<file path="config.mk">
export PLATFORM = ihp-sg13g2
export DESIGN_NAME = fft_bfly_cplx
export DESIGN_NICKNAME = d
export VERILOG_FILES = /design/src/rtl/fft_pkg.sv /design/src/rtl/fft_mul_round.sv /design/src/rtl/fft_bfly_cplx.sv
export SDC_FILE = /design/constraint.sdc
export NUM_CORES = 1
export LEC_CHECK = 0
export ABC_AREA = 1
export BUFFER_PORTS_ARGS = -buffer_cell sg13g2_buf_1
export CORE_AREA = 24 24 312 315
export CTS_CLUSTER_DIAMETER = 40
export DETAILED_ROUTE_END_ITERATION = 8
export DIE_AREA = 0 0 336 339
export GPL_ROUTABILITY_DRIVEN = 0
export GPL_TIMING_DRIVEN = 0
export PLACE_DENSITY = 0.91
export SLEW_MARGIN = 20
export SYNTH_ARGS = -nofsm -noshare
export SYNTH_HDL_FRONTEND = slang
export SYNTH_HIERARCHICAL = 1
export SYNTH_SLANG_ARGS = --single-unit
</file>
<file path="constraint.sdc">
create_clock -name clk -period 5.4 [get_ports clk]
set_input_delay 0.54 -clock clk [delete_from_list [all_inputs] [get_ports clk]]
set_output_delay 0.54 -clock clk [all_outputs]
set_load 0.01 [all_outputs]
</file>
<file path="src/rtl/fft_pkg.sv">
// -----------------------------------------------------------------------------
// fft_pkg
//   Shared types and helpers for the radix-2 butterfly engine.
//   - bfly_state_t : butterfly controller states
//   - sat_t / sat  : generic signed saturation to a run-time width, returning
//                    the clipped value together with a clip flag
// -----------------------------------------------------------------------------
package fft_pkg;

    typedef enum logic [2:0] {
        IDLE = 3'd0,
        MUL  = 3'd1,
        SUM  = 3'd2,
        BFLY = 3'd3,
        DONE = 3'd4
    } bfly_state_t;

    // Wide enough to hold every intermediate of the butterfly before clipping.
    localparam int SAT_XW = 64;

    localparam logic signed [SAT_XW-1:0] SAT_ONE = {{(SAT_XW-1){1'b0}}, 1'b1};

    typedef struct packed {
        logic signed [SAT_XW-1:0] val;
        logic                     clip;
    } sat_t;

    // Clamp x to the signed range of 'width' bits.
    function automatic sat_t sat(input logic signed [SAT_XW-1:0] x, input int width);
        logic signed [SAT_XW-1:0] hi;
        logic signed [SAT_XW-1:0] lo;
        sat_t r;
        hi = (SAT_ONE <<< (width - 1)) - SAT_ONE;
        lo = ~hi;
        if (x > hi) begin
            r.val  = hi;
            r.clip = 1'b1;
        end else if (x < lo) begin
            r.val  = lo;
            r.clip = 1'b1;
        end else begin
            r.val  = x;
            r.clip = 1'b0;
        end
        return r;
    endfunction

endpackage

</file>
<file path="src/rtl/fft_mul_round.sv">
// -----------------------------------------------------------------------------
// fft_mul_round
//   Single signed W x W real multiplier followed by optional round-half-up,
//   arithmetic shift right by FRAC and saturation to W+1 bits. Purely
//   combinational; the butterfly controller time-shares one instance.
// Ports
//   x, y  in   W    signed operands (y is the Q1.FRAC twiddle component)
//   p     out  W+1  rounded, shifted, saturated product
//   clip  out  1    product hit the W+1-bit limit
// -----------------------------------------------------------------------------
module fft_mul_round
    import fft_pkg::*;
#(
    parameter int W     = 16,
    parameter int FRAC  = W - 1,
    parameter int ROUND = 1
) (
    input  logic signed [W-1:0] x,
    input  logic signed [W-1:0] y,
    output logic signed [W:0]   p,
    output logic                clip
);

    localparam logic signed [2*W:0] RND =
        (ROUND != 0) ? ((2*W+1)'(1) <<< (FRAC - 1)) : '0;

    logic signed [2*W-1:0] prod;
    logic signed [2*W:0]   prod_rnd;
    logic signed [2*W:0]   prod_sh;
    sat_t                  prod_sat;
    logic                  unused_prod_hi;

    always_comb begin
        prod     = (2*W)'(x) * (2*W)'(y);
        // One guard bit so the rounding constant cannot wrap the product.
        prod_rnd = (2*W+1)'(prod) + RND;
        prod_sh  = prod_rnd >>> FRAC;
        prod_sat = sat(SAT_XW'(prod_sh), W + 1);
    end

    assign p    = prod_sat.val[W:0];
    assign clip = prod_sat.clip;

    assign unused_prod_hi = ^prod_sat.val[SAT_XW-1:W+1];

endmodule

</file>
<file path="src/rtl/fft_bfly_cplx.sv">
// -----------------------------------------------------------------------------
// fft_bfly_cplx
//   Radix-2 DIT complex butterfly: y = a + w*b, z = a - w*b.
//   One shared real multiplier produces the four partial products over four
//   cycles; then the twiddled term t is formed, then the add/sub stage with
//   optional scale-by-1/2. Every saturation sets a sticky overflow flag.
//   Latency accept -> out_valid is 6 edges; back-to-back rate is one per 7.
// Ports
//   clk, rst                 clock (rising), asynchronous active-low reset
//   in_valid / in_ready      operand handshake (a, b, w, inv, scale)
//   a_re,a_im,b_re,b_im      operands, W-bit signed
//   w_re,w_im                twiddle, Q1.FRAC
//   inv                      1: use conj(w)
//   scale                    1: halve y and z
//   out_valid / out_ready    result handshake; y/z held while out_ready=0
//   y_re,y_im,z_re,z_im      results, saturated to W bits
//   ovf, clr_ovf             sticky overflow flag and its synchronous clear
// -----------------------------------------------------------------------------
module fft_bfly_cplx
    import fft_pkg::*;
#(
    parameter int W     = 16,
    parameter int FRAC  = W - 1,
    parameter int ROUND = 1
) (
    input  logic                clk,
    input  logic                rst,
    input  logic                in_valid,
    output logic                in_ready,
    input  logic signed [W-1:0] a_re,
    input  logic signed [W-1:0] a_im,
    input  logic signed [W-1:0] b_re,
    input  logic signed [W-1:0] b_im,
    input  logic signed [W-1:0] w_re,
    input  logic signed [W-1:0] w_im,
    input  logic                inv,
    input  logic                scale,
    output logic                out_valid,
    input  logic                out_ready,
    output logic signed [W-1:0] y_re,
    output logic signed [W-1:0] y_im,
    output logic signed [W-1:0] z_re,
    output logic signed [W-1:0] z_im,
    output logic                ovf,
    input  logic                clr_ovf
);

    bfly_state_t         state_q;
    bfly_state_t         state_d;
    logic [1:0]          cnt_q;
    logic                accept;

    logic signed [W-1:0] a_re_p0, a_im_p0, b_re_p0, b_im_p0, w_re_p0, w_im_p0;
    logic                inv_p0, scale_p0;

    logic signed [W-1:0] mul_x, mul_y;
    logic signed [W:0]   mul_p;
    logic                mul_clip;
    logic signed [W:0]   prod_p1 [4];

    logic signed [W+1:0] sum_re, sum_im;
    sat_t                sat_tre, sat_tim;
    logic signed [W-1:0] t_re_p2, t_im_p2;

    sat_t                sat_yre, sat_yim, sat_zre, sat_zim;
    logic                ovf_set;
    logic                unused_sat_hi;

    // Halve a butterfly sum when scaling is selected (arithmetic, truncating).
    function automatic logic signed [W:0] half_if(input logic signed [W:0] v, input logic s);
        return s ? (v >>> 1) : v;
    endfunction

    // Full-precision add/sub of a and t, optional halving, then clip to W.
    function automatic sat_t bfly_leg(input logic signed [W-1:0] a, input logic signed [W-1:0] t,
                                      input logic sub, input logic s);
        logic signed [W:0] v;
        v = sub ? ((W+1)'(a) - (W+1)'(t)) : ((W+1)'(a) + (W+1)'(t));
        return sat(SAT_XW'(half_if(v, s)), W);
    endfunction

    // ---------------- controller ----------------
    assign accept    = in_valid & in_ready;
    assign out_valid = (state_q == DONE);

    always_comb begin
        state_d  = state_q;
        in_ready = 1'b0;
        case (state_q)
            IDLE: begin
                in_ready = 1'b1;
                if (in_valid) state_d = MUL;
            end
            MUL:  if (cnt_q == 2'd3) state_d = SUM;
            SUM:  state_d = BFLY;
            BFLY: state_d = DONE;
            DONE: begin
                // Handover: releasing the result and accepting the next set
                // happen on the same edge.
                in_ready = out_ready;
                if (out_ready) state_d = in_valid ? MUL : IDLE;
            end
            default: state_d = IDLE;
        endcase
    end

    always_ff @(posedge clk or negedge rst) begin
        if (!rst) begin
            state_q <= IDLE;
            cnt_q   <= 2'd0;
        end else begin
            state_q <= state_d;
            if (accept)              cnt_q <= 2'd0;
            else if (state_q == MUL) cnt_q <= cnt_q + 2'd1;
        end
    end

    // ---------------- stage 0: operand capture at accept ----------------
    always_ff @(posedge clk or negedge rst) begin
        if (!rst) begin
            a_re_p0  <= '0;
            a_im_p0  <= '0;
            b_re_p0  <= '0;
            b_im_p0  <= '0;
            w_re_p0  <= '0;
            w_im_p0  <= '0;
            inv_p0   <= 1'b0;
            scale_p0 <= 1'b0;
        end else if (accept) begin
            a_re_p0  <= a_re;
            a_im_p0  <= a_im;
            b_re_p0  <= b_re;
            b_im_p0  <= b_im;
            w_re_p0  <= w_re;
            w_im_p0  <= w_im;
            inv_p0   <= inv;
            scale_p0 <= scale;
        end
    end

    // ---------------- stage 1: shared multiplier, products 0..3 ----------------
    // cnt 0: br*wr, 1: bi*wi, 2: br*wi, 3: bi*wr
    assign mul_x = cnt_q[0] ? b_im_p0 : b_re_p0;
    assign mul_y = (cnt_q == 2'd0 || cnt_q == 2'd3) ? w_re_p0 : w_im_p0;

    fft_mul_round #(
        .W     (W),
        .FRAC  (FRAC),
        .ROUND (ROUND)
    ) u_mul (
        .x    (mul_x),
        .y    (mul_y),
        .p    (mul_p),
        .clip (mul_clip)
    );

    always_ff @(posedge clk or negedge rst) begin
        if (!rst) begin
            for (int i = 0; i < 4; i++) prod_p1[i] <= '0;
        end else if (state_q == MUL) begin
            prod_p1[cnt_q] <= mul_p;
        end
    end

    // ---------------- stage 2: twiddled term t = w*b (or conj(w)*b) ----------------
    always_comb begin
        if (inv_p0) begin
            sum_re = (W+2)'(prod_p1[0]) + (W+2)'(prod_p1[1]);
            sum_im = (W+2)'(prod_p1[3]) - (W+2)'(prod_p1[2]);
        end else begin
            sum_re = (W+2)'(prod_p1[0]) - (W+2)'(prod_p1[1]);
            sum_im = (W+2)'(prod_p1[2]) + (W+2)'(prod_p1[3]);
        end
        sat_tre = sat(SAT_XW'(sum_re), W);
        sat_tim = sat(SAT_XW'(sum_im), W);
    end

    always_ff @(posedge clk or negedge rst) begin
        if (!rst) begin
            t_re_p2 <= '0;
            t_im_p2 <= '0;
        end else if (state_q == SUM) begin
            t_re_p2 <= sat_tre.val[W-1:0];
            t_im_p2 <= sat_tim.val[W-1:0];
        end
    end

    // ---------------- stage 3: butterfly add/sub, scale, result registers ----------------
    always_comb begin
        sat_yre = bfly_leg(a_re_p0, t_re_p2, 1'b0, scale_p0);
        sat_yim = bfly_leg(a_im_p0, t_im_p2, 1'b0, scale_p0);
        sat_zre = bfly_leg(a_re_p0, t_re_p2, 1'b1, scale_p0);
        sat_zim = bfly_leg(a_im_p0, t_im_p2, 1'b1, scale_p0);
    end

    always_ff @(posedge clk or negedge rst) begin
        if (!rst) begin
            y_re <= '0;
            y_im <= '0;
            z_re <= '0;
            z_im <= '0;
        end else if (state_q == BFLY) begin
            y_re <= sat_yre.val[W-1:0];
            y_im <= sat_yim.val[W-1:0];
            z_re <= sat_zre.val[W-1:0];
            z_im <= sat_zim.val[W-1:0];
        end
    end

    // ---------------- sticky overflow; a new clip beats a clear ----------------
    always_comb begin
        ovf_set = 1'b0;
        case (state_q)
            MUL:     ovf_set = mul_clip;
            SUM:     ovf_set = sat_tre.clip | sat_tim.clip;
            BFLY:    ovf_set = sat_yre.clip | sat_yim.clip | sat_zre.clip | sat_zim.clip;
            default: ovf_set = 1'b0;
        endcase
    end

    always_ff @(posedge clk or negedge rst) begin
        if (!rst)         ovf <= 1'b0;
        else if (ovf_set) ovf <= 1'b1;
        else if (clr_ovf) ovf <= 1'b0;
    end

    assign unused_sat_hi = ^{sat_tre.val[SAT_XW-1:W], sat_tim.val[SAT_XW-1:W],
                             sat_yre.val[SAT_XW-1:W], sat_yim.val[SAT_XW-1:W],
                             sat_zre.val[SAT_XW-1:W], sat_zim.val[SAT_XW-1:W]};

endmodule

</file>
<file path="ihp-sg13g2_excerpts/config.mk">
# From ihp-sg13g2/config.mk (excerpt)
# A value set with ?= is a default, which the design's own settings replace.
export DONT_USE_CELLS += \
sg13g2_lgcp_1 \
sg13g2_sighold \
sg13g2_slgcp_1 \
sg13g2_dfrbp_2
export CORE_MARGIN ?= 17.5
export PLACE_DENSITY ?= 0.65
export MIN_ROUTING_LAYER    ?= Metal2
export MAX_ROUTING_LAYER    ?= Metal5
</file>
<file path="ihp-sg13g2_excerpts/tech.lef">
# From ihp-sg13g2/lef/sg13g2_tech.lef (excerpt)
LAYER Metal1
  TYPE ROUTING ;
  DIRECTION HORIZONTAL ;
  PITCH 0.42 ;
  WIDTH 0.16 ;
END Metal1
LAYER Metal2
  TYPE ROUTING ;
  DIRECTION VERTICAL ;
  PITCH 0.48 ;
  WIDTH 0.20 ;
END Metal2
LAYER Metal3
  TYPE ROUTING ;
  DIRECTION HORIZONTAL ;
  PITCH 0.42 ;
  WIDTH 0.20 ;
END Metal3
LAYER Metal4
  TYPE ROUTING ;
  DIRECTION VERTICAL ;
  PITCH 0.48 ;
  WIDTH 0.20 ;
END Metal4
LAYER Metal5
  TYPE ROUTING ;
  DIRECTION HORIZONTAL ;
  PITCH 0.42 ;
  WIDTH 0.20 ;
END Metal5
# From ihp-sg13g2/lef/sg13g2_stdcell.lef (excerpt)
SITE CoreSite
  CLASS CORE ;
  SIZE 0.48 BY 3.78 ;
END CoreSite
</file>
<file path="ihp-sg13g2_excerpts/setRC.tcl">
# From ihp-sg13g2/setRC.tcl (excerpt)
# kohm/um and pF/um, for estimates until the routed wires are extracted.
set_layer_rc -layer Metal2 -resistance 2.53519E-03 -capacitance 1.69121E-04
set_layer_rc -layer Metal3 -resistance 1.54329E-03 -capacitance 1.82832E-04
set_layer_rc -layer Metal4 -resistance 6.31424E-04 -capacitance 1.66454E-04
set_layer_rc -layer Metal5 -resistance 6.84051E-04 -capacitance 8.57431E-05
set_wire_rc -signal -resistance 2.07259E-03 -capacitance 1.73072E-04
set_wire_rc -clock -resistance 2.48603E-03 -capacitance 1.44812E-04
</file>
<file path="ihp-sg13g2_excerpts/cells.lib">
/* Parts of the Liberty data used for synthesis and timing (excerpt, values as in the source).
   Cells: for some kinds of gate, the type with the most total area after synthesis (run 1). It also
   covers part of the worst setup path after layout (run 1). Some of that path's arcs have their
   delay table, in full. The other tables are samples, cut to their first index points. Other cells,
   attributes and tables are omitted. */
/* ihp-sg13g2/lib/sg13g2_stdcell_typ_1p20V_25C.lib */
library (sg13g2_stdcell_typ_1p20V_25C) {
  delay_model : table_lookup;
  capacitive_load_unit (1,pf);
  leakage_power_unit : "1pW";
  time_unit : "1ns";
  voltage_unit : "1V";
  input_threshold_pct_fall : 50;
  input_threshold_pct_rise : 50;
  nom_temperature : 25;
  nom_voltage : 1.2;
  output_threshold_pct_fall : 50;
  output_threshold_pct_rise : 50;
  slew_lower_threshold_pct_fall : 20;
  slew_lower_threshold_pct_rise : 20;
  slew_upper_threshold_pct_fall : 80;
  slew_upper_threshold_pct_rise : 80;
  operating_conditions (sg13g2_stdcell_typ_1p20V_25C) {
    process : 1;
    temperature : 25;
    voltage : 1.2;
  }
  power_lut_template (POWER_7x7ds1) {
    variable_1 : input_transition_time;
    variable_2 : total_output_net_capacitance;
  }
  lu_table_template (TIMING_DELAY_7x7ds1) {
    variable_1 : input_net_transition;
    variable_2 : total_output_net_capacitance;
  }
  power_lut_template (passive_POWER_7x1ds1) {
    variable_1 : input_transition_time;
  }
  cell (sg13g2_buf_1) {
    area : 7.2576;
    pin (X) {
      direction : "output";
      function : "A";
      timing () {
        related_pin : "A";
        timing_sense : positive_unate;
        timing_type : combinational;
        cell_fall (TIMING_DELAY_7x7ds1) {
          index_1 ("0.0186, 0.0966, 0.174, 0.3294, 0.6408, 1.263, 2.5074");
          index_2 ("0.001, 0.0234, 0.039, 0.0648, 0.108, 0.18, 0.3");
          values ( \
            "0.0526983, 0.107891, 0.142774, 0.200168, 0.296146, 0.455843, 0.722237", \
            "0.0854813, 0.142136, 0.177085, 0.234525, 0.330515, 0.491617, 0.756459", \
            "0.105421, 0.163464, 0.198522, 0.256115, 0.352066, 0.511884, 0.778005", \
            "0.132725, 0.194589, 0.229552, 0.287209, 0.383192, 0.54323, 0.809102", \
            "0.16867, 0.237272, 0.27227, 0.32979, 0.425438, 0.585066, 0.851331", \
            "0.212305, 0.292907, 0.329177, 0.387075, 0.482603, 0.641712, 0.908017", \
            "0.262584, 0.362418, 0.402889, 0.463657, 0.559591, 0.719389, 0.985341" \
          );
        }
      }
    }
    pin (A) {
      direction : "input";
      capacitance : 0.00226339;
      rise_capacitance : 0.00229273;
      fall_capacitance : 0.00223405;
    }
  }
  cell (sg13g2_dfrbpq_1) {
    area : 48.9888;
    cell_leakage_power : 510.516;
    pin (Q) {
      direction : "output";
      function : "IQ";
    }
    pin (CLK) {
      direction : "input";
      capacitance : 0.00276968;
      rise_capacitance : 0.00296935;
      fall_capacitance : 0.00253673;
      internal_power () {
        rise_power (passive_POWER_7x1ds1) {
          index_1 ("0.0186, 0.0966, 0.174");
          values ( \
            "0.0110468, 0.0106605, 0.0106869" \
          );
        }
      }
    }
    pin (D) {
      direction : "input";
      capacitance : 0.00141962;
      rise_capacitance : 0.00140953;
      fall_capacitance : 0.00142972;
    }
    pin (RESET_B) {
      direction : "input";
      capacitance : 0.00508666;
      rise_capacitance : 0.00509659;
      fall_capacitance : 0.00507838;
    }
    ff (IQ,IQN) {
      clear : "RESET_B'";
      clocked_on : "CLK";
      next_state : "D";
    }
  }
  cell (sg13g2_inv_1) {
    area : 5.4432;
    cell_leakage_power : 63.0032;
    pin (Y) {
      direction : "output";
      function : "!(A)";
    }
    pin (A) {
      direction : "input";
      capacitance : 0.00286745;
      rise_capacitance : 0.0029192;
      fall_capacitance : 0.00281571;
    }
  }
  cell (sg13g2_nand2_1) {
    area : 7.2576;
    cell_leakage_power : 81.2456;
    pin (Y) {
      direction : "output";
      function : "!(A*B)";
      internal_power () {
        related_pin : "B";
        rise_power (POWER_7x7ds1) {
          index_1 ("0.0186, 0.0966");
          index_2 ("0.001, 0.0234, 0.039");
          values ( \
            "0.00191815, 0.00206323, 0.00203896", \
            "0.00176814, 0.00192937, 0.00193448" \
          );
        }
      }
    }
    pin (A) {
      direction : "input";
      capacitance : 0.00288593;
      rise_capacitance : 0.00292764;
      fall_capacitance : 0.00284422;
    }
    pin (B) {
      direction : "input";
      capacitance : 0.00297812;
      rise_capacitance : 0.00309603;
      fall_capacitance : 0.0028602;
    }
  }
  cell (sg13g2_nor2_1) {
    area : 7.2576;
    pin (Y) {
      direction : "output";
      function : "!(A+B)";
      timing () {
        related_pin : "B";
        timing_sense : negative_unate;
        timing_type : combinational;
        cell_fall (TIMING_DELAY_7x7ds1) {
          index_1 ("0.0186, 0.0966, 0.174, 0.3294, 0.6408, 1.263, 2.5074");
          index_2 ("0.001, 0.0234, 0.039, 0.0648, 0.108, 0.18, 0.3");
          values ( \
            "0.0219387, 0.0737406, 0.108211, 0.165142, 0.260506, 0.419373, 0.68405", \
            "0.0431965, 0.119781, 0.157191, 0.215366, 0.310773, 0.469518, 0.734276", \
            "0.0545436, 0.154157, 0.198188, 0.261703, 0.359724, 0.518755, 0.783124", \
            "0.0688692, 0.205559, 0.262306, 0.339533, 0.449556, 0.615191, 0.880689", \
            "0.0873237, 0.280785, 0.358076, 0.459941, 0.597672, 0.790102, 1.0737", \
            "0.10902, 0.384406, 0.495475, 0.63532, 0.822689, 1.06863, 1.40788", \
            "0.131103, 0.515321, 0.67762, 0.882984, 1.14255, 1.48329, 1.92656" \
          );
        }
      }
    }
    pin (A) {
      direction : "input";
      capacitance : 0.00304068;
      rise_capacitance : 0.00301218;
      fall_capacitance : 0.00306918;
    }
    pin (B) {
      direction : "input";
      capacitance : 0.00291906;
      rise_capacitance : 0.00299277;
      fall_capacitance : 0.00284534;
    }
  }
  cell (sg13g2_xnor2_1) {
    area : 14.5152;
    cell_leakage_power : 194.767;
    pin (Y) {
      direction : "output";
      function : "!(A^B)";
    }
    pin (A) {
      direction : "input";
      capacitance : 0.00562179;
      rise_capacitance : 0.00565498;
      fall_capacitance : 0.0055886;
    }
    pin (B) {
      direction : "input";
      capacitance : 0.00508831;
      rise_capacitance : 0.00510961;
      fall_capacitance : 0.00506701;
    }
  }
}
</file>
== Cells and area after synthesis (run 1), for the excerpt's cell types ==
Instances and area
  dfrbpq_1: number 268, area of all instances 13129.0 um^2
  nand2_1: number 856, area of all instances 6212.5 um^2
  xnor2_1: number 350, area of all instances 5080.3 um^2
  inv_1: number 491, area of all instances 2672.6 um^2
  nor2_1: number 360, area of all instances 2612.7 um^2
  buf_1: number 92, area of all instances 667.7 um^2
  types not in the excerpt (30): number 1697, area of all instances 19535.6 um^2
  total: number 4114, area of all instances 49910.5 um^2

== Worst setup path after layout (run 1), arc by arc ==
Extracted parasitics: loads include the wires, and delays are computed at the effective capacitance, not at the whole load.
Start of the path
  path kind: reg2reg
  launch clock arrival: 0.2760 ns
Arcs
  dfrbpq_1: timing arc CLK -> Q, transitions rise -> rise, input wire delay 0.0000 ns, input slew 0.0242 ns, output load 0.0462 pF, cell delay 0.2864 ns, output arrival 0.5623 ns
  buf_4: timing arc A -> X, transitions rise -> rise, input wire delay 0.0004 ns, input slew 0.1920 ns, output load 0.0753 pF, cell delay 0.2090 ns, output arrival 0.7717 ns
  nor2_1: timing arc B -> Y, transitions rise -> fall, input wire delay 0.0006 ns, input slew 0.0942 ns, output load 0.0086 pF, cell delay 0.0684 ns, output arrival 0.8407 ns
  nand2b_2: timing arc A_N -> Y, transitions fall -> fall, input wire delay 0.0000 ns, input slew 0.0491 ns, output load 0.0551 pF, cell delay 0.2195 ns, output arrival 1.0602 ns
  buf_1: timing arc A -> X, transitions fall -> fall, input wire delay 0.0028 ns, input slew 0.1732 ns, output load 0.0095 pF, cell delay 0.1271 ns, output arrival 1.1901 ns
  mux2_1: timing arc S -> X, transitions fall -> rise, input wire delay 0.0001 ns, input slew 0.0422 ns, output load 0.0058 pF, cell delay 0.1404 ns, output arrival 1.3306 ns
  buf_4: timing arc A -> X, transitions rise -> rise, input wire delay 0.0000 ns, input slew 0.0426 ns, output load 0.0531 pF, cell delay 0.1255 ns, output arrival 1.4561 ns
  buf_8: timing arc A -> X, transitions rise -> rise, input wire delay 0.0016 ns, input slew 0.0679 ns, output load 0.0194 pF, cell delay 0.0870 ns, output arrival 1.5447 ns
  buf_1: timing arc A -> X, transitions rise -> rise, input wire delay 0.0002 ns, input slew 0.0251 ns, output load 0.0497 pF, cell delay 0.1904 ns, output arrival 1.7353 ns
  inv_1: timing arc A -> Y, transitions rise -> fall, input wire delay 0.0021 ns, input slew 0.2070 ns, output load 0.0082 pF, cell delay 0.0882 ns, output arrival 1.8256 ns
  o21ai_1: timing arc A2 -> Y, transitions fall -> rise, input wire delay 0.0000 ns, input slew 0.0627 ns, output load 0.0078 pF, cell delay 0.1241 ns, output arrival 1.9498 ns
  o21ai_1: timing arc B1 -> Y, transitions rise -> fall, input wire delay 0.0000 ns, input slew 0.1202 ns, output load 0.0084 pF, cell delay 0.0946 ns, output arrival 2.0445 ns
  [... 15 more ...]
  nand2_1: timing arc A -> Y, transitions rise -> fall, input wire delay 0.0001 ns, input slew 0.0422 ns, output load 0.0150 pF, cell delay 0.0993 ns, output arrival 4.4032 ns
  nor2_1: timing arc A -> Y, transitions fall -> rise, input wire delay 0.0001 ns, input slew 0.0969 ns, output load 0.0067 pF, cell delay 0.1009 ns, output arrival 4.5042 ns
  nand2_2: timing arc B -> Y, transitions rise -> fall, input wire delay 0.0001 ns, input slew 0.0791 ns, output load 0.0064 pF, cell delay 0.0649 ns, output arrival 4.5692 ns
  nand2_2: timing arc A -> Y, transitions fall -> rise, input wire delay 0.0001 ns, input slew 0.0366 ns, output load 0.0127 pF, cell delay 0.0430 ns, output arrival 4.6122 ns
  nand2_2: timing arc A -> Y, transitions rise -> fall, input wire delay 0.0001 ns, input slew 0.0442 ns, output load 0.0065 pF, cell delay 0.0475 ns, output arrival 4.6599 ns
  nand2_2: timing arc A -> Y, transitions fall -> rise, input wire delay 0.0001 ns, input slew 0.0368 ns, output load 0.0095 pF, cell delay 0.0380 ns, output arrival 4.6980 ns
  nand3_1: timing arc A -> Y, transitions rise -> fall, input wire delay 0.0001 ns, input slew 0.0381 ns, output load 0.0099 pF, cell delay 0.1053 ns, output arrival 4.8033 ns
  nand2_2: timing arc A -> Y, transitions fall -> rise, input wire delay 0.0001 ns, input slew 0.1120 ns, output load 0.0102 pF, cell delay 0.0598 ns, output arrival 4.8632 ns
  nand2b_2: timing arc B -> Y, transitions rise -> fall, input wire delay 0.0001 ns, input slew 0.0464 ns, output load 0.0062 pF, cell delay 0.0472 ns, output arrival 4.9106 ns
  nand2_2: timing arc A -> Y, transitions fall -> rise, input wire delay 0.0000 ns, input slew 0.0354 ns, output load 0.0046 pF, cell delay 0.0300 ns, output arrival 4.9406 ns
  inv_1: timing arc A -> Y, transitions rise -> fall, input wire delay 0.0000 ns, input slew 0.0351 ns, output load 0.0292 pF, cell delay 0.0943 ns, output arrival 5.0350 ns
  o21ai_1: timing arc A1 -> Y, transitions fall -> rise, input wire delay 0.0011 ns, input slew 0.0948 ns, output load 0.0056 pF, cell delay 0.1274 ns, output arrival 5.1635 ns
At the end point
  data arrival time: 5.1635 ns
  data required time: 5.5369 ns
  path slack: 0.3734 ns

==> results of run 1 <==
[flip-flops by register name, indices dropped and copies added (netlist names)]
signal,cells
prod_p1,68
state_q,3
b_re_p0,16
z_re,16
z_im,16
ovf,1
w_im_p0,16
scale_p0,1
y_re,16
b_im_p0,16
y_im,16
t_im_p2,16
cnt_q,2
t_re_p2,16
a_re_p0,16
inv_p0,1
w_re_p0,16
a_im_p0,16
[routing by layer]
layer	part of all wire [%]	routed length [um]	GRT usage (%)
Metal2	48	55700	32.5
Metal5	0.16	187	0
Metal3	41	47800	19.3
Metal4	11	13200	1.67
[final timing paths]
path / cells after the start / to / slack, ps
worst max-delay path: 38 / prod_p1[15]$_DFFE_PN0P_ / 370
worst min-delay path: 2 / prod_p1[61]$_DFFE_PN0P_ / 290
worst max register to register: 38 / prod_p1[15]$_DFFE_PN0P_ / 370
worst min register to register: 2 / prod_p1[61]$_DFFE_PN0P_ / 290
max in group asynchronous: 6 / b_re_p0[7]$_DFFE_PN0P_ / 3560
min in group asynchronous: 2 / cnt_q[0]$_DFFE_PN0P_ / 760
[final cells by class]
cell class | instances | area, um2
plain buffers | 196 | 2660
clock buffers | 72 | 3090
clock inverters | 11 | 90.7
fillers | 3840 | 27200
inverters | 505 | 2810
multi-input cells | 3142 | 31300
flip-flops and latches | 268 | 13100
tie cells | 1 | 7.26
repair buffers | 327 | 2400
[Yosys cell counts, types with 37 or more instances]
cell type        number  area, um2
sg13g2_a21o_1        67        851
sg13g2_nor2b_1       72        653
sg13g2_inv_1        491       2670
sg13g2_a22oi_1       97       1050
sg13g2_buf_8         37        873
sg13g2_and2_1        84        762
sg13g2_dfrbpq_1     268      13100
sg13g2_nand2_1      856       6210
sg13g2_xor2_1       217       3150
sg13g2_o21ai_1      213       1930
sg13g2_a21oi_1      183       1660
sg13g2_nor2_1       360       2610
sg13g2_nand3_1      237       2150
sg13g2_buf_1         92        668
sg13g2_nand2_2       98       1070
sg13g2_xnor2_1      350       5080
sg13g2_mux2_1       116       2100
sg13g2_nand2b_1      81        735
[cells by family after synthesis]
logic type | after synthesis
XOR/XNOR | 567
flip-flops | 268
AO/OA/AOI/OAI | 578
other | 1
buffers and inverters | 703
multiplexers | 116
AND/OR/NAND/NOR | 1881
[worst max-delay path, delay by kind of cell, from the launching register on]
kind | cells | cell delay, ps
compound gates | 3 | 340
xor+xnor | 9 | 1430
buf+inv | 12 | 1630
flops | 1 | 290
mux | 1 | 140
simple gates | 13 | 1050
[through the flow]
| step | std cells | TNS, ps |
|---|---|---|
| 6_report | 4522 | 0 |
| 5_1_grt | 4522 | 0 |
| 4_1_cts | 4518 | 0 |
| 3_5_place_dp | 4435 | -1720 |
| 3_3_place_gp | 4283 | -351050 |
| 2_1_floorplan | 4114 | 0 |
[repair_timing]
action | 4_1_cts | 5_1_grt
gates resized for setup | 2 | 9
setup buffers | 0 | 6
pin swaps | 0 | 2
setup endpoints to repair | 20 | 42
endpoints found under the hold margin | 0 | 0
==> impl_summary.txt, run 1 <==
----------------------------------------------------
[Cells and area]
  Final core area utilization ... 67.1%
  Most common cell after layout, fill and taps aside ... sg13g2_nand2_1
  Post-route cell area ... around 55000 um2
  Ratio of cells with drive above 1 in the final layout ... 8.20%
  Commonest non-fill, non-tap cells in the layout ... sg13g2_nand2_1 (854), sg13g2_inv_1 (495), sg13g2_buf_1 (411)
  Antenna diode count ... 0
  Synth-to-Final Area Change ... 11.2%
  Count of nets after finishing ... between 4000 and 5000

[Worst setup path]
  Critical Path AT ... 5160 ps
  Endpoint kind of the worst setup timing path ... flop
  Startpoint Class ... flop
  Peak per-stage delay on the critical path ... slightly below 300 ps
  Critical path data required time ... 5540 ps
  CP max-delay cell ... sg13g2_dfrbpq_1
  Reg-to-reg critical path startpoint ... cnt_q[0]$_DFFE_PN0P_
  Critical path start-end classification ... flop to flop
  Worst setup path start ... cnt_q[0]$_DFFE_PN0P_
  Crit-path max FO ... 8
  Library cell appearing most often on the critical path ... sg13g2_xor2_1

[Timing]
  Minimum setup slack in the final design ... 373 ps
  Unrepaired setup endpoints after global routing ... no
  Final max-slew violation count ... 0
  Max-fanout violation count ... 0
  Fmax ... 0.199 GHz
  Slew HR ... between 70% and 80%
  Measured slew at the worst slew-check pin ... roughly 550 ps
  Clock skew after layout ... 14.0 ps
  Count of endpoints failing hold in the final timing report ... 0
  Min Clock Period, post-route ... a little over 5000 ps
  Share of the cycle needed by the critical path after routing ... 93.1%
  Worst hold slack ... 287 ps
  Setup-failing EPs final ... 0

[Die]
  Area of the die ... 114000 um2
  Taps Inserted ... 0
  Placeable core region ... 82700 um2
  Starting utilization of the core area ... 60.3%
  Io pins ... 170
  Y dimension of the die ... 339 um
  Rows ... 76
  Die outline width ... roughly 340 um

[Synthesis]
  Seq cells post-synth ... 268
  Synthesized net count ... 4217
  Netlist area before placement ... 49900 um2
  Cell count after synthesis ... 4114
  Multiplexer fraction of the synthesized cell area ... 4.22%
  Most used DFF post-synth ... sg13g2_dfrbpq_1
  Post-synthesis xor/xnor area fraction ... 16.5%
  Simple logic cell fraction of the synthesized area ... 30.4%
  Warnings, synthesis ... 4
  Complex-gate fraction of the synthesized area ... 11.5%
  Distinct cell type count of the synthesized netlist ... 36
  Share of synthesized area occupied by flip-flops and latches ... about a quarter
  Mean cell area of the mapped netlist ... around 12 um2
  Main combinational cell family by area after synthesis ... simple AND/OR/NAND/NOR gates

[CTS]
  Count of hold buffers inserted by post-cts repair ... 0
  Level count of the clock H-tree ... 3
  Root buf cell ... sg13g2_buf_16
  Count of clock tree sinks ... about 270
  Clock-pin transition on the worst setup and hold timing paths ... 20 ps
  Buffer depth of the longest clock path ... 3
  CTS Buf Count ... 54
  Clock insertion delay at the later pin of the skew report ... 280 ps
  Clock tree from TritonCTS ... done

[Routing]
  Count of antenna-violating nets left after detailed routing ... 0
  Avg WL per Cell ... approximately 26 um
  Vias per cell ... 6.26
  Total detailed-routing wirelength ... 117 mm
  Count of TritonRoute iterations in the first routing pass ... 5
  Routed via count ... 28317
  DRC violation count after routing ... 0
  Number of violations reported at the end of detailed-routing iteration 0 ... 2150

[Min path]
  Hold_sp ... prod_p1[61]$_DFFE_PN0P_
  Hold/Removal Path Class ... flop to flop

[Global route]
  Largest net degree at the start of global routing ... 9
  Remaining global-route overflow ... 0
  Number of antenna violations at the first check in global routing ... 0
  First-pass GRT wire length ... 179 mm
  GRT Overall Usage ... 13.0%
  Via count of the first global-routing pass ... 26390

[Placement]
  Placement Setup Slack ... -155 ps
  Count of port buffers added during placement ... 169
  DP HPWL ... 89.8 mm
  Area after DPL ... 52200 um2

[Status]
  Outcome ... finished clean

[Flow run]
  # Max-Cap Violations ... 0

----------------------------------------------------
Power of run 1 is not shown: default switching activity piles up to over one toggle a cycle in this logic, so the estimate is an artifact.
==> inputs of run 2 (changes only) <==
--- a/config.mk
+++ b/config.mk
@@ -7,13 +7,14 @@
 export LEC_CHECK = 0
 export ABC_AREA = 1
 export BUFFER_PORTS_ARGS = -buffer_cell sg13g2_buf_1
-export CORE_AREA = 24 24 312 315
+export CORE_AREA = 18 18 306 309
 export CTS_CLUSTER_DIAMETER = 40
 export DETAILED_ROUTE_END_ITERATION = 8
-export DIE_AREA = 0 0 336 339
+export DIE_AREA = 0 0 324 327
 export GPL_ROUTABILITY_DRIVEN = 0
-export GPL_TIMING_DRIVEN = 0
+export GPL_TIMING_DRIVEN = 1
 export PLACE_DENSITY = 0.91
+export RECOVER_POWER = 50
 export SLEW_MARGIN = 20
 export SYNTH_ARGS = -nofsm -noshare
 export SYNTH_HDL_FRONTEND = slang
==> run 2 against run 1 <==
  * Via count decreased by 4.2%
  * Largest cell class unchanged
  * Critical path depth increased by 5
  * Maximum frequency increased by 1.9%
  * Sequential cell count unchanged
  * Clock-buffer cell count decreased by 10
==> impl_summary.txt, run 2 (synthesis gave the netlist of run 1 again) <==
----------------------------------------------------
[Status]
  Outcome ... finished clean

[Placement]
  Count of port buffers added during placement ... 169 (unchanged)
  Placement Setup Slack ... 594 ps (+749 ps)
  DP HPWL ... 79.8 mm (-11%)

[Worst setup path]
  Endpoint kind of the worst setup timing path ... flop
  Critical path data required time ... 5530 ps (about the same)
  Startpoint Class ... flop
  Crit-path max FO ... 8 (unchanged)
  Critical path start-end classification ... flop to flop
  CP max-delay cell ... sg13g2_mux2_1
  Library cell appearing most often on the critical path ... sg13g2_nand2_2
  Critical Path AT ... 5070 ps (-90 ps)
  Peak per-stage delay on the critical path ... 280 ps (about the same)

[Timing]
  Slew HR ... 77.5% (-0.46 points)
  Minimum setup slack in the final design ... 466 ps (+92.2 ps)
  Max-fanout violation count ... 0 (unchanged)
  Unrepaired setup endpoints after global routing ... no
  Final max-slew violation count ... 0 (unchanged)
  Share of the cycle needed by the critical path after routing ... 91.4% (-1.7 points)
  Fmax ... 0.203 GHz (+1.9%)
  Clock skew after layout ... 8.48 ps (-5.55 ps)
  Count of endpoints failing hold in the final timing report ... 0 (unchanged)
  Fin Setup TNS ... 0 ps (unchanged)
  Measured slew at the worst slew-check pin ... 563 ps (+11.4 ps)
  Min Clock Period, post-route ... 4930 ps (-92.2 ps)
  Setup-failing EPs final ... 0 (unchanged)

[Routing]
  Count of TritonRoute iterations in the first routing pass ... 7 (+2)
  Routed via count ... 27126 (-4.2%)
  Avg WL per Cell ... 24.2 um (-6.1%)
  Total detailed-routing wirelength ... 106 mm (-9.4%)
  Vias per cell ... 6.21 (-0.76%)
  Count of antenna-violating nets left after detailed routing ... 0 (unchanged)
  DRC violation count after routing ... 0 (unchanged)
  Number of violations reported at the end of detailed-routing iteration 0 ... 1915 (-11%)

[Die]
  Area of the die ... 106000 um2 (-7.0%)
  Taps Inserted ... 0 (unchanged)
  Y dimension of the die ... 327 um (-3.5%)
  Io pins ... 170 (unchanged)
  Die outline width ... 324 um (-3.6%)
  Placeable core region ... 82600 um2 (-0.17%)
  Starting utilization of the core area ... 60.4% (+0.10 points)
  Rows ... 76 (unchanged)

[CTS]
  Count of clock tree sinks ... 268 (unchanged)
  Clock tree from TritonCTS ... done
  Buffer depth of the longest clock path ... 3 (unchanged)
  Root buf cell ... sg13g2_buf_16
  Count of hold buffers inserted by post-cts repair ... 0 (unchanged)
  Clock insertion delay at the later pin of the skew report ... 280 ps (about the same)
  Setup repair bufs after CTS ... 0 (unchanged)
  CTS Buf Count ... 51 (-5.6%)
  Clock-pin transition on the worst setup and hold timing paths ... 20 ps (about the same)
  Number of gates resized after CTS ... 0 (-2)
  Level count of the clock H-tree ... 3 (unchanged)

[Global route]
  Number of antenna violations at the first check in global routing ... 0 (unchanged)
  Remaining global-route overflow ... 0 (unchanged)
  Largest net degree at the start of global routing ... 9 (unchanged)
  Via count of the first global-routing pass ... 25515 (-3.3%)
  First-pass GRT wire length ... 166 mm (-7.0%)
  GRT Overall Usage ... 12.7% (-0.31 points)

[Cells and area]
  Most common cell after layout, fill and taps aside ... sg13g2_nand2_1
  Number of filler instances in the final layout ... 3975 (+3.5%)
  Number of flip-flops under the largest register name ... 68 (unchanged)
  Largest register by flop count ... prod_p1
  Final core area utilization ... 64.0% (-3.1 points)
  Synth-to-Final Area Change ... 5.93%
  Ratio of cells with drive above 1 in the final layout ... 5.77% (-2.4 points)
  Antenna diode count ... 0 (unchanged)
  Count of nets after finishing ... 4443 (-3.4%)
  Commonest non-fill, non-tap cells in the layout ... sg13g2_nand2_1 (856), sg13g2_inv_1 (494), sg13g2_buf_1 (371)

[Min path]
  Hold/Removal Path Class ... flop to flop

[Flow run]
  # Max-Cap Violations ... 0 (unchanged)

----------------------------------------------------
## run 2: layer usage
metal   vias to the layer above  track usage [%]  wire length, um
Metal1                    13539                -                -
Metal2                    12100             31.7            51200
Metal3                     1467             19.5            44800
Metal4                       20             1.01             9600
Metal5                        -                0              134
## run 2: stage by stage
stage	hold WS, ps	area [um2]	cells
finish	286	52900	4365
global placement	278	49900	4287
detailed placement	281	49900	4287
global route	306	52900	4365
CTS	289	52900	4365
floorplan	268	49900	4114
## run 2: critical path, delay by kind of cell (launching register included)
kind	cells	cell delay, ps
mux	1	280
flops	1	230
buf+inv	6	940
compound gates	2	300
xor+xnor	5	850
simple gates	29	2200
## run 2: final timing paths
| kind | from | end | slack [ps] | cells past startpoint |
|---|---|---|---|---|
| worst max-delay path | cnt_q[0]$_DFFE_PN0P_ | prod_p1[15]$_DFFE_PN0P_ | 470 | 43 |
| worst min-delay path | prod_p1[25]$_DFFE_PN0P_ | prod_p1[25]$_DFFE_PN0P_ | 290 | 2 |
| worst max register to register | cnt_q[0]$_DFFE_PN0P_ | prod_p1[15]$_DFFE_PN0P_ | 470 | 43 |
| worst min register to register | prod_p1[25]$_DFFE_PN0P_ | prod_p1[25]$_DFFE_PN0P_ | 290 | 2 |
| max in group asynchronous | rst | prod_p1[45]$_DFFE_PN0P_ | 3440 | 6 |
| min in group asynchronous | rst | y_im[15]$_DFFE_PN0P_ | 770 | 2 |
## run 2: area by class of cell
| class | instances | area [um2] | area share, % |
|---|---|---|---|
| clock buffer | 62 | 2810 | 5.32 |
| clock inverter | 16 | 129 | 0.244 |
| inverter | 505 | 2810 | 5.31 |
| multi-input combinational | 3142 | 31300 | 59.2 |
| sequential | 268 | 13100 | 24.8 |
| tie | 1 | 7.26 | 0.0137 |
| timing repair buffer | 371 | 2690 | 5.09 |
Power of run 2 is left out for the same reason.
==> inputs of run 3 (changes only) <==
--- a/config.mk
+++ b/config.mk
@@ -5,15 +5,14 @@
 export SDC_FILE = /design/constraint.sdc
 export NUM_CORES = 1
 export LEC_CHECK = 0
-export ABC_AREA = 1
 export BUFFER_PORTS_ARGS = -buffer_cell sg13g2_buf_1
-export CORE_AREA = 18 18 306 309
+export CORE_AREA = 18 18 335 338
 export CTS_CLUSTER_DIAMETER = 40
 export DETAILED_ROUTE_END_ITERATION = 8
-export DIE_AREA = 0 0 324 327
+export DIE_AREA = 0 0 353 356
 export GPL_ROUTABILITY_DRIVEN = 0
 export GPL_TIMING_DRIVEN = 1
-export PLACE_DENSITY = 0.91
+export PLACE_DENSITY = 0.9
 export RECOVER_POWER = 50
 export SLEW_MARGIN = 20
 export SYNTH_ARGS = -nofsm -noshare
==> run 3 against run 2 <==
  * Via count is 29% higher
  * Maximum frequency is 7.4% lower
  * Clock-buffer cell count is 4 higher
  * Clock skew hardly changed
  * Sequential cell count stayed put
  * Worst setup slack worse by 390 ps
  * Utilization is 1.7 points lower
  * Highest routed layer unchanged
==> impl_summary.txt, run 3 <==
----------------------------------------------------
[Status]
  Outcome ... finished clean

[Routing]
  Avg WL per Cell ... 26.6 um (+9.6%)
  Total detailed-routing wirelength ... 132 mm (+25%)
  Number of violations reported at the end of detailed-routing iteration 0 ... 2915 (+52%)
  Count of antenna-violating nets left after detailed routing ... 0 (unchanged)
  Vias per cell ... 7.00 (+13%)
  Routed via count ... 34899 (+29%)
  DRC violation count after routing ... 0 (unchanged)
  Count of TritonRoute iterations in the first routing pass ... 6 (-1)

[Cells and area]
  Synth-to-Final Area Change ... 2.97%
  Count of nets after finishing ... 5067 (+14%)
  Post-route non-filler standard cell count ... 4986 (+14%)
  Commonest non-fill, non-tap cells in the layout ... sg13g2_nand2_1 (589), sg13g2_buf_1 (539), sg13g2_o21ai_1 (521)
  Number of flip-flops under the largest register name ... 68 (unchanged)
  Final core area utilization ... 62.3% (-1.7 points)
  Ratio of cells with drive above 1 in the final layout ... 3.85% (-1.9 points)
  Antenna diode count ... 0 (unchanged)
  Largest register by flop count ... prod_p1
  Most common cell after layout, fill and taps aside ... sg13g2_nand2_1

[Synthesis]
  Cell count after synthesis ... 4873 (+18%)
  Top cell type by total area after synthesis ... sg13g2_dfrbpq_1
  Top post-synthesis cells by area ... sg13g2_dfrbpq_1 (22%), sg13g2_xnor2_1 (12%), sg13g2_o21ai_1 (7.8%), sg13g2_nand2_1 (7.0%), sg13g2_mux2_1 (7.0%)
  Most instantiated cells after synthesis ... sg13g2_nand2_1 (590), sg13g2_o21ai_1 (521), sg13g2_xnor2_1 (485)
  Seq cells post-synth ... 268 (unchanged)
  Warnings, synthesis ... 4 (unchanged)
  Most used DFF post-synth ... sg13g2_dfrbpq_1
  Synthesized net count ... 4976 (+18%)
  Netlist area before placement ... 60800 um2 (+22%)
  Share of synthesized area occupied by flip-flops and latches ... 21.6% (-4.7 points)
  Distinct cell type count of the synthesized netlist ... 43 (+19%)
  Most instantiated library cell after synthesis ... sg13g2_nand2_1
  Mean cell area of the mapped netlist ... 12.5 um2 (+2.8%)
  Fraction of post-synthesis cell area in the top cell type by area ... 21.6% (-4.7 points)

[Global route]
  GRT Overall Usage ... 13.1% (+0.37 points)
  Global routing usage on Metal2 ... 33.0% (+1.3 points)
  Largest net degree at the start of global routing ... 9 (unchanged)
  Metal4 routing resource usage after global routing ... 0.689% (-0.32 points)
  Number of antenna violations at the first check in global routing ... 0 (unchanged)
  Most heavily used metal layer in global routing ... Metal2
  Remaining global-route overflow ... 0 (unchanged)
  Via count of the first global-routing pass ... 31757 (+24%)
  Metal3 Resource Use GR ... 20.0% (+0.54 points)
  First-pass GRT wire length ... 207 mm (+24%)

[Die]
  Rows ... 84 (+11%)
  Die outline width ... 353 um (+9.0%)
  Placeable core region ... 100000 um2 (+22%)
  Starting utilization of the core area ... 60.5% (+0.097 points)
  Taps Inserted ... 0 (unchanged)
  Y dimension of the die ... 356 um (+8.9%)
  Area of the die ... 126000 um2 (+19%)
  Io pins ... 170 (unchanged)

[Worst setup path]
  Peak per-stage delay on the critical path ... 270 ps (about the same)
  Sum of buffers and inverters on the critical path ... 9 (+3)
  CP max-delay cell ... sg13g2_mux2_2
  Endpoint kind of the worst setup timing path ... flop
  Crit-path max FO ... 8 (unchanged)
  Critical Path AT ... 5470 ps (+400 ps)
  Startpoint Class ... flop
  Critical path start-end classification ... flop to flop
  Library cell appearing most often on the critical path ... sg13g2_o21ai_1
  Critical path data required time ... 5540 ps (about the same)
  Family with the most delay on the worst path ... compound AO/OA/AOI/OAI gates

[Timing]
  Minimum setup slack in the final design ... 70.8 ps (-395 ps)
  Slew HR ... 66.8% (-11 points)
  Max-fanout violation count ... 0 (unchanged)
  Measured slew at the worst slew-check pin ... 833 ps (+270 ps)
  Fmax ... 0.188 GHz (-7.4%)
  Share of the cycle needed by the critical path after routing ... 98.7% (+7.3 points)
  Final max-slew violation count ... 0 (unchanged)
  Setup-failing EPs final ... 0 (unchanged)
  Clock skew after layout ... 8.46 ps (-0.0222 ps)
  Count of endpoints failing hold in the final timing report ... 0 (unchanged)
  Min Clock Period, post-route ... 5330 ps (+395 ps)

[Placement]
  Placement Setup Slack ... -167 ps (-761 ps)
  Cell Count Post-Placement ... 4845 (+13%)
  Count of port buffers added during placement ... 169 (unchanged)
  DP HPWL ... 100 mm (+26%)

[CTS]
  CTS Buf Count ... 51 (unchanged)
  Clock tree from TritonCTS ... done
  Level count of the clock H-tree ... 3 (unchanged)
  Count of hold buffers inserted by post-cts repair ... 0 (unchanged)
  Clock insertion delay at the later pin of the skew report ... 280 ps (about the same)
  Buffer depth of the longest clock path ... 3 (unchanged)
  Count of clock tree sinks ... 268 (unchanged)
  Root buf cell ... sg13g2_buf_16
  Clock-pin transition on the worst setup and hold timing paths ... 20 ps (about the same)

[Flow run]
  # Max-Cap Violations ... 0 (unchanged)

[Min path]
  Hold/Removal Path Class ... flop to flop

----------------------------------------------------
==> run 3: cell count changes after synthesis, sizes merged, moves of 66 or more <==
cell    delta
a21oi    +147
nand4     +71
nand3    -136
buf      +350
mux2     +118
nor3      +95
inv      -320
nand2    -357
xnor2    +135
o21ai    +308
or2       +66
a221oi    +84
==> run 3: through the flow <==
stage          area, um2  TNS [ps]  hold WS (ps)
2_1_floorplan      60800         0           287
3_3_place_gp       59000         0           273
3_5_place_dp       59000      -827           274
4_1_cts            62000         0           293
5_1_grt            62600     -1620           313
6_report           62600         0           293
==> run 3: cell type report <==
cell class	count	area [um2]
fill	5017	37800
clock inverter	9	76.2
clock buffer	66	2930
sequential	268	13100
multi-input combinational	3871	41100
inverter	185	1010
timing repair buffer	586	4370
tie	1	7.26
==> run 3: metal layers <==
| metal | wire length (um) | share of wire [%] |
|---|---|---|
| Metal4 | 11200 | 8.5 |
| Metal3 | 56800 | 43 |
| Metal5 | 207 | 0.16 |
| Metal2 | 64300 | 49 |
==> run 3: final timing paths <==
check	end	slack (ps)	cells after the start	startpoint
worst min-delay path	y_re[12]$_DFFE_PN0P_	290	2	y_re[12]$_DFFE_PN0P_
min in group asynchronous	b_re_p0[5]$_DFFE_PN0P_	720	2	rst
max in group asynchronous	prod_p1[35]$_DFFE_PN0P_	3400	6	rst
worst max-delay path	prod_p1[49]$_DFFE_PN0P_	70	34	cnt_q[0]$_DFFE_PN0P_
worst max register to register	prod_p1[49]$_DFFE_PN0P_	70	34	cnt_q[0]$_DFFE_PN0P_
worst min register to register	y_re[12]$_DFFE_PN0P_	290	2	y_re[12]$_DFFE_PN0P_
==> run 3: what timing repair did <==
item	CTS	global route
pin swaps	3	42
setup buffers	6	60
setup endpoints to repair	13	42
resized for setup	5	33
==> run 3: cell families after synthesis <==
| kind of cell | share of synthesized area [%] |
|---|---|
| compound gates | 19.3 |
| simple gates | 25.5 |
| mux | 6.98 |
| flops | 21.6 |
| other cells | 0.0119 |
| buf+inv | 10.9 |
| xor+xnor | 15.6 |
==> run 3: tightest hold or removal path, cell delays in order, from the launching register on <==
cell and delay (ps):
sg13g2_dfrbpq_1 180, sg13g2_nand2_1 40, sg13g2_o21ai_1 40
Power of run 3 is left out for the same reason.
